File: config.mk
export PLATFORM = ihp-sg13g2
export DESIGN_NAME = mb_decoder_seq
export DESIGN_NICKNAME = d
export VERILOG_FILES = /design/src/rtl/mb_decoder_seq.sv
export SDC_FILE = /design/constraint.sdc
export NUM_CORES = 1
export LEC_CHECK = 0
export BUFFER_PORTS_ARGS = -buffer_cell sg13g2_buf_2
export CAP_MARGIN = 20
export CORE_MARGIN = 22
export CORE_UTILIZATION = 52
export CTS_CLUSTER_SIZE = 5
export DETAILED_ROUTE_END_ITERATION = 10
export GPL_ROUTABILITY_DRIVEN = 1
export MAX_ROUTING_LAYER = Metal4
export PLACE_DENSITY = 0.78
export SYNTH_ARGS = -nofsm -noshare
export SYNTH_HDL_FRONTEND = slang
export SYNTH_SLANG_ARGS = --single-unit
File: constraint.sdc
create_clock -name clk -period 1.3 [get_ports clk]
set_input_delay 0.13 -clock clk [delete_from_list [all_inputs] [get_ports clk]]
set_output_delay 0.13 -clock clk [all_outputs]
set_load 0.02 [all_outputs]
File: src/rtl/mb_decoder_seq.sv
// Iterative Modified-Booth (radix-4) to two's-complement decoder.
// Consumes DPC digits per clock, MSB-first, accumulating by Horner's rule.
module mb_decoder_seq #(
    parameter int DIGITS = 16,
    parameter int DPC    = 1
) (
    input  logic                clk,
    input  logic                rst_n,
    input  logic                in_valid,
    output logic                in_ready,
    input  logic [DIGITS-1:0]   sign,
    input  logic [DIGITS-1:0]   one,
    input  logic [DIGITS-1:0]   two,
    output logic                out_valid,
    input  logic                out_ready,
    output logic [2*DIGITS-1:0] result,
    output logic                err_digit,
    output logic                overflow
);
    localparam int WIDTH = 2 * DIGITS;
    localparam int STEPS = DIGITS / DPC;
    localparam int CW    = $clog2(STEPS + 1);

    // Handshakes: a word moves on any rising edge where valid and ready are both high;
    // valid holds its payload until then, and ready never depends on valid.
    typedef enum logic [1:0] {IDLE, RUN, DONE} state_t;
    state_t state;

    logic [DIGITS-1:0]      sh_sign, sh_one, sh_two;
    logic signed [WIDTH+1:0] acc, acc_next, digsum, dv;
    logic [1:0]             mag;
    logic [CW-1:0]          cnt;
    logic                   err, err_now, ovf_next;

    always_comb begin
        digsum  = '0;
        err_now = 1'b0;
        mag     = 2'd0;
        dv      = '0;
        for (int k = 0; k < DPC; k++) begin
            mag = sh_two[DIGITS-1-k] ? 2'd2 : (sh_one[DIGITS-1-k] ? 2'd1 : 2'd0);
            // one=two=1 is not a legal digit: it contributes nothing but taints the word
            if (sh_one[DIGITS-1-k] && sh_two[DIGITS-1-k]) begin
                mag     = 2'd0;
                err_now = 1'b1;
            end
            dv = {{WIDTH{1'b0}}, mag};
            if (sh_sign[DIGITS-1-k])
                dv = -dv;
            digsum = digsum + (dv <<< (2 * (DPC - 1 - k)));
        end
        acc_next = (acc <<< (2 * DPC)) + digsum;
        // representable as WIDTH-bit signed iff the top three bits agree
        ovf_next = !((acc_next[WIDTH+1:WIDTH-1] == 3'b000) ||
                     (acc_next[WIDTH+1:WIDTH-1] == 3'b111));
    end

    always_ff @(posedge clk or negedge rst_n) begin
        if (!rst_n) begin
            state     <= IDLE;
            in_ready  <= 1'b1;
            out_valid <= 1'b0;
            result    <= '0;
            err_digit <= 1'b0;
            overflow  <= 1'b0;
            acc       <= '0;
            err       <= 1'b0;
            cnt       <= '0;
            sh_sign   <= '0;
            sh_one    <= '0;
            sh_two    <= '0;
        end else begin
            case (state)
                IDLE: begin
                    if (in_valid) begin
                        sh_sign  <= sign;
                        sh_one   <= one;
                        sh_two   <= two;
                        acc      <= '0;
                        err      <= 1'b0;
                        cnt      <= CW'(STEPS);
                        in_ready <= 1'b0;
                        state    <= RUN;
                    end
                end
                RUN: begin
                    acc     <= acc_next;
                    err     <= err | err_now;
                    sh_sign <= sh_sign << DPC;
                    sh_one  <= sh_one << DPC;
                    sh_two  <= sh_two << DPC;
                    cnt     <= cnt - 1'b1;
                    if (cnt == CW'(1)) begin
                        result    <= acc_next[WIDTH-1:0];
                        err_digit <= err | err_now;
                        overflow  <= ovf_next;
                        out_valid <= 1'b1;
                        state     <= DONE;
                    end
                end
                DONE: begin
                    if (out_ready) begin
                        out_valid <= 1'b0;
                        in_ready  <= 1'b1;
                        state     <= IDLE;
                    end
                end
                default: begin
                    state     <= IDLE;
                    in_ready  <= 1'b1;
                    out_valid <= 1'b0;
                end
            endcase
        end
    end
endmodule

## Yosys cells after proc, flatten, opt, wreduce, memory -nomap -nowiden

Cells that the tools add are included.

- Add/subtract/negate cells: 3
- Muxes and demuxes: 26
- Equality and inequality tests: 7
- Bitwise logic cells: 3
- Reduce and logical (&&, ||, !) cells: 11

Operator list:

| kind | count |
|---|---|
| 16-bit one-hot mux with 2 select lines | 3 |
| 32-bit one-hot mux with 2 select lines | 1 |
| 16-bit two-way mux | 3 |
| 34-bit adder | 1 |
| 34-bit two-way mux | 1 |
| 2-bit negation with 34-bit output | 1 |
| 32-bit two-way mux | 1 |
| 2-bit two-way mux | 5 |
| 5-bit one-hot mux with 2 select lines | 1 |
| 3-bit AND reduction | 3 |
| 1-bit two-way mux | 6 |
| 2-bit inequality test (second input constant) | 3 |
| 1-bit one-hot mux with 3 select lines | 2 |
| 2-bit one-hot mux with 3 select lines | 1 |
| 5-bit by 1-bit == test with 1-bit output (second input constant) | 1 |
| 5-bit two-way mux | 1 |
| 5-bit by 1-bit subtractor with 5-bit output (second input constant) | 1 |
| 2-bit AND reduction | 2 |
| 3-bit == test (second input constant) | 1 |
| 3-bit zero test | 1 |
| 2-bit by 1-bit == test with 1-bit output (second input constant) | 1 |
| 2-bit == test (second input constant) | 1 |
| 2-bit zero test | 1 |
| 1-bit NOT | 2 |
| 6 further kinds | 6 |

- Register bits after elaboration: 124
- Input port bits: 52
- Output and inout bits: 36

## Depth between registers and ports, before layout

Gate-level depths: netlist (run 1).

- Depth in word-level cells: 9
- Gate-level depth with buffers: 9
- Depth with buffers taken out: 5

## Worst setup path after synthesis (run 1)

Ideal clock, no wire load.

- Path type: register -> register
- Start: register acc[0]
- End: register overflow
- Cell stages (with the launch flop): 7
- Data arrival time: 1.090 ns
- Required time: 1.171 ns
- Buffers on the path: 1
- Slack: 0.081 ns
- Clock period less this slack: 1.219 ns
- Path through: dfrbpq_1 > buf_8 > nor4_1 > nand4_1 > nor4_2 > mux2_1 > nor3_1

- Longest elaborated chain between the ends: 4
- Elaborated cells between the ends (all ways): 5

Ends and longest elaborated chain:

| item | RTL line | source |
|---|---|---|
| start: declaration | 30 | `logic signed [WIDTH+1:0] acc, acc_next, digsum, dv;` |
| start signal: assignment | 87 | `acc <= acc_next;` |
| 34-bit adder (*) | 52 | `acc_next = (acc <<< (2 * DPC)) + digsum;` |
| 3-bit == test / 3-bit zero test (equally long branches) | 55, 54 |  |
| 1-bit logical OR (*) | 54 | `ovf_next = !((acc_next[WIDTH+1:WIDTH-1] == 3'b000) \|\|` |
| 1-bit zero test (*) | 54 |  |
| end signal: assignment | 96 | `overflow <= ovf_next;` |
| end: declaration | 18 | `output logic overflow` |

Mark *: on every way between the ends. The rest lies on a longest branch, timed or not.
A chain may end at the register's enable or synchronous reset.

## Final worst setup path (run 1)

- Start: register acc[4]
- End: register acc[24]

- Longest elaborated chain between the ends: 2

Ends and longest elaborated chain:

| item | RTL line | source |
|---|---|---|
| 34-bit adder | 52 |  |
| 32-bit one-hot mux with 2 select lines | 73 | `case (state)` |

Every way passes these cells.

==> results of run 1 <==
logic make-up (layout without fill, tap and decap cells):
| group | after synthesis | count (layout) | synth area share |
|---|---|---|---|
| compound gates | 155 | 155 | 0.139 |
| simple gates | 173 | 173 | 0.143 |
| buf+inv | 61 | 298 | 0.0484 |
| xor+xnor | 23 | 23 | 0.0306 |
| mux | 49 | 49 | 0.0816 |
| flops | 124 | 124 | 0.557 |
through the flow:
| stage | setup TNS [ns] | instances |
|---|---|---|
| finish | -0.0464 | 822 |
| global route | -0.706 | 822 |
| CTS | -0.00294 | 807 |
| detailed placement | -0.228 | 732 |
| global placement | 0 | 732 |
| floorplan | 0 | 585 |
metal layers:
metal / vias up / global-route usage / part of all wire
Metal5: - / - / 0
Metal4: 0 / 0.000626 / 0.037
Metal3: 169 / 0.131 / 0.42
Metal2: 2506 / 0.224 / 0.54
Metal1: 2663 / - / -
where the power goes:
part,internal (W),switching [W]
Clock,0.00365,0.00145
Combinational,0.00206,0.00237
Sequential,0.00732,0.000700
cells in the final DEF (no fill, tap or decap):
master	Yosys	final
o21ai_1	90	90
nor2b_2	0	1
a21o_1	3	3
nor4_2	4	18
or4_1	2	2
or2_1	9	9
a21oi_1	12	11
or3_1	2	2
dfrbpq_2	0	8
buf_16	0	16
buf_4	4	5
buf_2	13	105
a221oi_1	2	2
nand4_1	2	2
and3_1	2	2
and2_1	3	3
nor2_1	15	15
a21oi_2	0	1
nand2_1	71	71
xnor2_1	19	19
nor3_1	17	11
nand2b_1	5	5
nor4_1	18	4
dfrbpq_1	124	116
xor2_1	4	4
nor3_2	0	6
nor2b_1	5	4
inv_1	9	13
mux2_1	49	49
nand3b_1	8	8
buf_8	3	41
dlygate4sd3_1	0	23
a22oi_1	48	48
nand3_1	9	9
buf_1	32	95
and4_1	1	1
state kept, by name, summed over array words and instances, names as in the netlist, 2 cells and up:
name and cells:
sh_two 16, state 2, acc 32, result 32, cnt 5, sh_one 16, sh_sign 16
worst register-to-register path, stage delays in order (launching register included):
cell	delay, ns
dfrbpq_2	0.20
or2_1	0.14
or4_1	0.20
buf_4	0.11
buf_4	0.10
nor4_2	0.16
xnor2_1	0.15
o21ai_1	0.14
repair_timing:
action | CTS | global route
hold endpoints to repair | 22 | 1
pin swaps | 5 | 31
setup endpoints to repair | 22 | 71
resized for setup | 10 | 30
setup buffers | 0 | 14
hold buffers | 22 | 1
final cells by class:
type                       instances  area, µm²
inverter                           9       49.0
sequential                       124       6090
fill                             874       6310
multi-input combinational        400       4500
timing repair buffer             236       2280
clock inverter                     4       21.8
clock buffer                      49       1500
worst paths after layout:
kind | startpoint | endpoint | slack (ns) | cells after the start
worst max-delay path | acc[4] | acc[24] | -0.04 | 7
worst min-delay path | one[15] | sh_one[15] | 0.02 | 3
worst max register to register | acc[4] | acc[24] | -0.04 | 7
worst min register to register | result[13] | result[13] | 0.28 | 2
max in group asynchronous | rst_n | result[6] | 0.43 | 4
min in group asynchronous | rst_n | sh_two[6] | 0.39 | 2
==> metrics, run 1 <==
status finished, violations left; failing checks fanout limit, setup timing; initial antenna violation count 0; first-pass GRT wire length around 36000 µm; Tmin final 1.34 ns; Core Box Area 20800 µm²; row count 38; Syn. warnings 1; die area around 36000 µm²; maximum clock frequency 0.748 GHz; share of layout cells above drive strength 1 0.245; worst-margin pin slew 0.250 ns; Critical Path Slowest Stage Cell dfrbpq_2; CTS Sinks 124; DR vias/cell 6.49; Most common cell on crit path buf_4; H-tree Lvls 5; Finished Core Util 0.696; pwr dens 1220 nW/µm²; Final Cell Area 14400 µm²; WP data required 1.52 ns; clock buffer depth 3; dominant synthesized flop cell dfrbpq_1; pre-CTS setup slack -0.0337 ns; Final ANT Viol Nets 0; post-synth net total 637; worst-path fanout max 5; CTS Root Cell buf_8; Peak VDD IR 14700 µV; top post-synthesis cells by count 124 x dfrbpq_1, 90 x o21ai_1, 71 x nand2_1; Max transition margin 0.900; Worst setup SP type flop; cts bufs inserted 49; WL Metal2 12500 µm; global route total overflow 0; Power, Total 0.0176 W; dpl cell area ~12000 µm²; pins over their fanout limit 1; Critical Path Max Stage Delay 0.20 ns; final hold vios 0; dominant cells by area after synthesis dfrbpq_1 56%, mux2_1 8.2%, o21ai_1 7.5%, a22oi_1 4.8%, nand2_1 4.7%; fin crit share 1.03; RSZ-0062 raised after global routing yes; Final GP Congestion 0.665; post-synth top area share 0.557; Max Cap Viol 0; drc violations 0; wire length on Metal4 862 µm; Worst Setup End Kind flop; area leader, netlist dfrbpq_1; GRT Total Usage 0.120; nets between 800 and 900; Top Ports 88; sequential fraction of the synthesis area 0.557; Gate Count Post-Synth 585; I/O Buffers 87; vias post-DR 5338; critical path class reg -> reg; Fin Hold WS 0.0176 ns; TritonCTS clock tree done; Slew Viols, Final 0; Post-Route WL approximately 23000 µm; DR WL/cell 28.2 µm; cell with the most instances after synthesis dfrbpq_1; DR WL Metal3 9830 µm; die span in y 189 µm; synthesized area 10900 µm²; CP arrival 1.56 ns; Initial DRT Pass Iterations 4; synthesis-to-finish area growth 32.5%; Distinct cells, synth 30; CP Cell Sequence or2_1, or4_1, buf_4, buf_4, nor4_2, xnor2_1, o21ai_1; worst path bufs/invs 2; tap cells 0; setup violators final 2; chip width 189 µm; vias in the first global route around 5400; Synth Area per Inst roughly 19 µm²; largest net degree at the start of global routing 17; # diodes 0; hpwl dp 16100 µm; clock-pin slew on the worst setup and hold paths ~0.030 ns; worst-skew pair later-pin latency between 0.3 and 0.4 ns; P_leak 527 nW; setup slack after layout -0.0374 ns; Iteration-0 DRC Markers 306; CP delay by family, top simple AND/OR/NAND/NOR gates; Starting Density 0.525; HP Class in -> reg; Synth Register Bits 124; clock skew 0.0128 ns
Power figures use the tool's default switching activity.
==> run 2, diff against run 1 <==
--- a/config.mk
+++ b/config.mk
@@ -14,6 +14,7 @@
 export GPL_ROUTABILITY_DRIVEN = 1
 export MAX_ROUTING_LAYER = Metal4
 export PLACE_DENSITY = 0.78
+export SKIP_LAST_GASP = 1
 export SYNTH_ARGS = -nofsm -noshare
 export SYNTH_HDL_FRONTEND = slang
 export SYNTH_SLANG_ARGS = --single-unit
==> run 2 against run 1 <==
Against the previous run:
- the flow still finishes with violations (fanout limit, setup timing)
- worst hold slack improved by 0.0029 ns
- count of clock-buffer cells in the layout unchanged
- critical path depth unchanged
- die area did not move
- sequential power about the same
- sequential share of layout area is essentially flat
- routed wire length down 0.12%
- critical path type unchanged
- highest routed layer unchanged
==> metrics, run 2 (synthesis results as in run 1) <==
Worst setup SP type flop; HP Class in -> reg; vias post-DR around 5400; Final ANT Viol Nets 0; die area 35600 µm²; Inst Count DP 732; dpl cell area 12200 µm²; clock buffer depth 3; pwr dens approximately 1200 nW/µm²; pre-CTS setup slack -0.0337 ns; initial antenna violation count 0; H-tree Lvls 5; fin crit share 1.03; worst-path fanout max 5; Top Ports between 80 and 90; Tmin final 1.33 ns; Worst Setup End Kind flop; RSZ-0062 raised after global routing yes; worst setup path end acc[24]; Finished Layout Cells 822; cts bufs inserted between 40 and 50; share of layout cells above drive strength 1 0.245; first-pass GRT wire length around 36000 µm; RR Endpoint acc[24]; largest net degree at the start of global routing 17; wire length on Metal4 about 900 µm; clock skew 0.0123 ns; status finished, violations left; critical path depth in cells 7; setup violators final 3; critical path class reg -> reg; die span in y 189 µm; CP arrival 1.55 ns; maximum clock frequency roughly 0.75 GHz; Final Cell Area about 14000 µm²; Most common cell on crit path buf_4; Final GP Congestion 0.665; DR vias/cell between 6 and 7; CP Cell Sequence or2_1, or4_1, buf_4, buf_4, nor4_2, xnor2_1, o21ai_1; WP data required 1.52 ns; Worst Setup SP acc[4]; commonest non-fill, non-tap cell in the layout dfrbpq_1; CP delay by family, top simple AND/OR/NAND/NOR gates; top flop regs acc (32), result (32); chip width 189 µm; clock-pin slew on the worst setup and hold paths 0.03 ns; row count 38; I/O Buffers 87; worst path bufs/invs 2; hpwl dp 16100 µm; pins over their fanout limit 1; Iteration-0 DRC Markers 270; drc violations 0; DR WL/cell 28.2 µm; failing checks fanout limit, setup timing; Critical Path Slowest Stage Cell dfrbpq_2; nets 872; DR top layer Metal4; Reg2Reg Setup Slack -0.03 ns; Power, Total roughly 0.018 W; tap cells 0; Max Cap Viol 0; global route total overflow 0; most frequent cells in the layout 116 x dfrbpq_1, 106 x buf_2, 95 x buf_1, 90 x o21ai_1, 71 x nand2_1; worst r2r path cells 7; CTS Root Cell buf_8; Slew Viols, Final 0; Post-Route WL 23200 µm; final hold vios 0; synthesis-to-finish area growth 32.4%; TritonCTS clock tree done; worst-margin pin slew 0.247 ns; Worst Hold Launch sign[0]; DR WL Metal3 9830 µm; Core Box Area between 20000 and 25000 µm²; Starting Density 0.525; # diodes 0; vias in the first global route ~5400; CTS Sinks 124; WL Metal2 12400 µm; P_leak 528 nW; worst-skew pair later-pin latency ~0.37 ns; Max transition margin 0.902; setup slack after layout -0.0327 ns; GRT Total Usage 0.120; Critical Path Max Stage Delay approximately 0.20 ns; Peak VDD IR 14700 µV; Initial DRT Pass Iterations 4; Reg-to-Reg Start acc[4]
[run 2: changes by cell type in the layout (fill, tap and decap cells not counted)]
cell	delta
buf_8	-1
buf_2	+1
[run 2: worst min path at each step]
stage            endpoint  slack (ns)  cells after the start
2_1_floorplan      acc[0]        0.23                      0
3_3_place_gp   result[14]        0.27                      2
3_5_place_dp   result[13]        0.28                      2
4_1_cts        sh_sign[0]       0.005                      3
5_1_grt        sh_sign[0]        0.02                      3
6_report       sh_sign[0]        0.02                      3
[run 2: power by group]
part           internal (W)  switching, W  total (W)
sequential          0.00732      0.000700    0.00802
combinational       0.00205       0.00237    0.00442
clock               0.00365       0.00144    0.00509
[run 2: area by class of cell]
type                       count  area (µm²)
multi-input combinational    400        4500
sequential                   124        6090
clock buffer                  49        1500
fill                         875        6320
timing repair buffer         236        2260
clock inverter                 4        21.8
inverter                       9        49.0
[run 2: through the flow]
| stage | setup TNS [ns] | utilization | hold slack (ns) |
|---|---|---|---|
| floorplan | 0 | - | 0.227 |
| global placement | 0 | 0.586 | 0.271 |
| detailed placement | -0.228 | 0.586 | 0.275 |
| CTS | -0.00371 | 0.681 | 0.00478 |
| global route | -0.901 | 0.695 | 0.0198 |
| finish | -0.0433 | 0.695 | 0.0205 |
[run 2: what timing repair did]
| item | CTS | global route |
|---|---|---|
| hold buffers | 22 | 1 |
| pin swaps | 5 | 30 |
| setup endpoints to repair | 22 | 71 |
| gates resized for setup | 9 | 29 |
| hold endpoints to repair | 22 | 1 |
| setup buffers | 0 | 14 |
[run 2: metal layers]
layer,up-vias,GRT usage
Metal3,179,0.131
Metal1,2665,-
Metal4,0,0.000626
Metal5,-,-
Metal2,2506,0.224
[run 2: tightest hold or removal path, stage by stage]
cell and delay (ns):
buf_2 0.06, a22oi_1 0.08, o21ai_1 0.07
==> run 3, diff against run 2 <==
--- a/config.mk
+++ b/config.mk
@@ -5,8 +5,10 @@
 export SDC_FILE = /design/constraint.sdc
 export NUM_CORES = 1
 export LEC_CHECK = 0
+export ABC_AREA = 1
 export BUFFER_PORTS_ARGS = -buffer_cell sg13g2_buf_2
 export CAP_MARGIN = 20
+export CORE_ASPECT_RATIO = 0.8
 export CORE_MARGIN = 22
 export CORE_UTILIZATION = 52
 export CTS_CLUSTER_SIZE = 5
==> run 3 against run 2 <==
Against the previous run:
- the flow still finishes with violations (fanout limit, setup timing)
- worst hold slack improved by 0.0023 ns
- count of clock-buffer cells in the layout increased by 2
- combinational power increased by 94%
- maximum frequency decreased by 34%
- synthesized cell count increased by 18%
- global-route usage increased by 1.7 points
- critical endpoint is now overflow
- largest power group is now combinational cells
==> metrics, run 3 <==
die span in y 175 µm; drc violations 0; Post-Route WL 28500 µm; Tmin final roughly 2 ns; Synth Register Bits around 120; area leader, netlist dfrbpq_1; DR WL/cell 27.8 µm; TritonCTS clock tree done; synthesis-to-finish area growth 39.5%; top flop regs acc (32), result (32); Top Ports 88; pre-CTS setup slack -0.470 ns; CTS Root Cell buf_8; Max Cap Viol 0; Slew Viols, Final 0; clock buffer depth 3; HP Class in -> reg; vias post-DR 6274; largest net degree at the start of global routing 17; Gate Count Post-Synth 688; Reg2Reg Setup Slack -0.72 ns; chip width 208 µm; setup slack after layout -0.715 ns; worst-skew pair later-pin latency 0.37 ns; switching power 0.00717 W; row count 34; clock-pin slew on the worst setup and hold paths 0.03 ns; global route total overflow 0; Worst setup SP type flop; critical path class reg -> reg; pwr dens 1420 nW/µm²; final hold vios 0; Final GP Congestion around 0.67; Distinct cells, synth 27; RSZ-0062 raised after global routing yes; share of layout cells above drive strength 1 0.240; I/O Buffers 87; Sequential Power Share 0.377; Final Cell Area approximately 16000 µm²; CTS Sinks approximately 120; die area 36300 µm²; worst-path fanout max 3; commonest non-fill, non-tap cell in the layout buf_1; P_int 0.0149 W; pins over their fanout limit 1; # diodes 0; Worst Setup End Kind flop; Synth Area per Inst around 16 µm²; dpl cell area 13000 µm²; cell with the most instances after synthesis dfrbpq_1; post-synth net total between 700 and 800; maximum clock frequency 0.496 GHz; Multi-input gate area between 4000 and 5000 µm²; GRT Total Usage 0.137; tap cells 0; setup violators final 45; Starting Density 0.531; Iteration-0 DRC Markers 408; first-pass GRT wire length around 42000 µm; Core Box Area ~21000 µm²; nets 1072; post-synth top area share 0.545; Peak VDD IR 23600 µV; initial antenna violation count 0; Switching Share 0.325; top post-synthesis cells by count 124 x dfrbpq_1, 112 x o21ai_1, 89 x nand2_1; vias in the first global route between 6000 and 7000; dominant cells by area after synthesis dfrbpq_1 55%, o21ai_1 9.1%, nand2_1 5.8%, xnor2_1 4.2%, nor2_1 3.7%; P_leak 489 nW; dominant synthesized flop cell dfrbpq_1; Initial DRT Pass Iterations 5; most frequent cells in the layout 156 x buf_1, 120 x dfrbpq_1, 118 x buf_2, 112 x o21ai_1, 72 x inv_1; # fillers approximately 850; Syn. warnings 1; sequential fraction of the synthesis area 0.545; hpwl dp between 15000 and 20000 µm; Max transition margin 0.881; DR vias/cell ~6; H-tree Lvls 5; sequential cell area a little over 6000 µm²; WP data required approximately 1.6 ns; cts bufs inserted slightly below 50; synthesized area 11100 µm²; status finished, violations left; fin crit share 1.55; CP arrival ~2.3 ns; Combinational Power Share 0.389; Final ANT Viol Nets 0; clock share of power 0.234; failing checks fanout limit, setup timing; worst-margin pin slew 0.298 ns; clock skew a little over 0.008 ns
## run 3: per-stage QoR
step,hold slack (ns),TNS [ns],power (W),utilization,instances
5_1_grt,0.00488,-20.78,0.0232,0.741,1024
3_5_place_dp,0.281,-8.88,0.0153,0.621,911
3_3_place_gp,0.276,-5.47,0.0149,0.621,911
2_1_floorplan,0.227,-4.84,0.0126,-,688
4_1_cts,0.00884,-10.01,0.0211,0.736,1043
6_report,0.0228,-16.34,0.0221,0.741,1024
## run 3: final cells by class
cell class                 instances  area share
timing repair buffer             317       0.194
clock inverter                     4     0.00140
multi-input combinational        454       0.287
inverter                          74      0.0276
clock buffer                      51      0.0978
sequential                       124       0.391
## run 3: metal layers
metal / routed length [µm] / track usage
Metal5: 0 / -
Metal4: 2620 / 0.00656
Metal3: 11300 / 0.144
Metal2: 14600 / 0.258
## run 3: kinds of logic (layout without fill, tap and decap cells)
| group | after synthesis | count (layout) | synth area share |
|---|---|---|---|
| buf+inv | 110 | 446 | 0.0678 |
| xor+xnor | 39 | 39 | 0.0508 |
| simple gates | 223 | 223 | 0.163 |
| flops | 124 | 124 | 0.545 |
| compound gates | 176 | 176 | 0.147 |
| mux | 16 | 16 | 0.0261 |
## run 3: worst paths after layout
| path | depth (start not counted) | end | startpoint |
|---|---|---|---|
| setup / recovery | 17 | overflow | sh_two[15] |
| hold / removal | 4 | sh_sign[9] | sign[9] |
| min in group asynchronous | 1 | sh_one[0] | rst_n |
| max in group asynchronous | 3 | result[19] | rst_n |
| hold reg to reg | 2 | result[16] | result[16] |
| setup reg to reg | 17 | overflow | sh_two[15] |
## run 3: critical path, cell delays in order, from the launching register on
cell,delay (ns)
dfrbpq_2,0.21
inv_8,0.03
nand3_1,0.11
nand2_2,0.10
buf_2,0.11
xnor2_1,0.15
inv_1,0.11
nor2_2,0.09
nand4_1,0.20
nand2_2,0.10
buf_1,0.09
nand3_1,0.07
nand2_1,0.07
xnor2_1,0.14
nor2b_1,0.15
nand2_2,0.06
nand3_1,0.04
nand2_1,0.04
## run 3: timing repair
action	in CTS	in global routing
pin swaps	22	29
resized for setup	21	44
endpoints found under the setup margin	42	95
hold endpoints to repair	27	0
setup buffers	57	23
hold buffers	27	0
## run 3: power by group through the flow
stage	clock network (W)	logic, W	registers, W
global route	0.00537	0.00935	0.00843
finish	0.00516	0.00858	0.00833
global placement	0	0.00665	0.00822
detailed placement	0	0.00701	0.00828
floorplan	0	0.00417	0.00842
CTS	0.00516	0.00767	0.00829
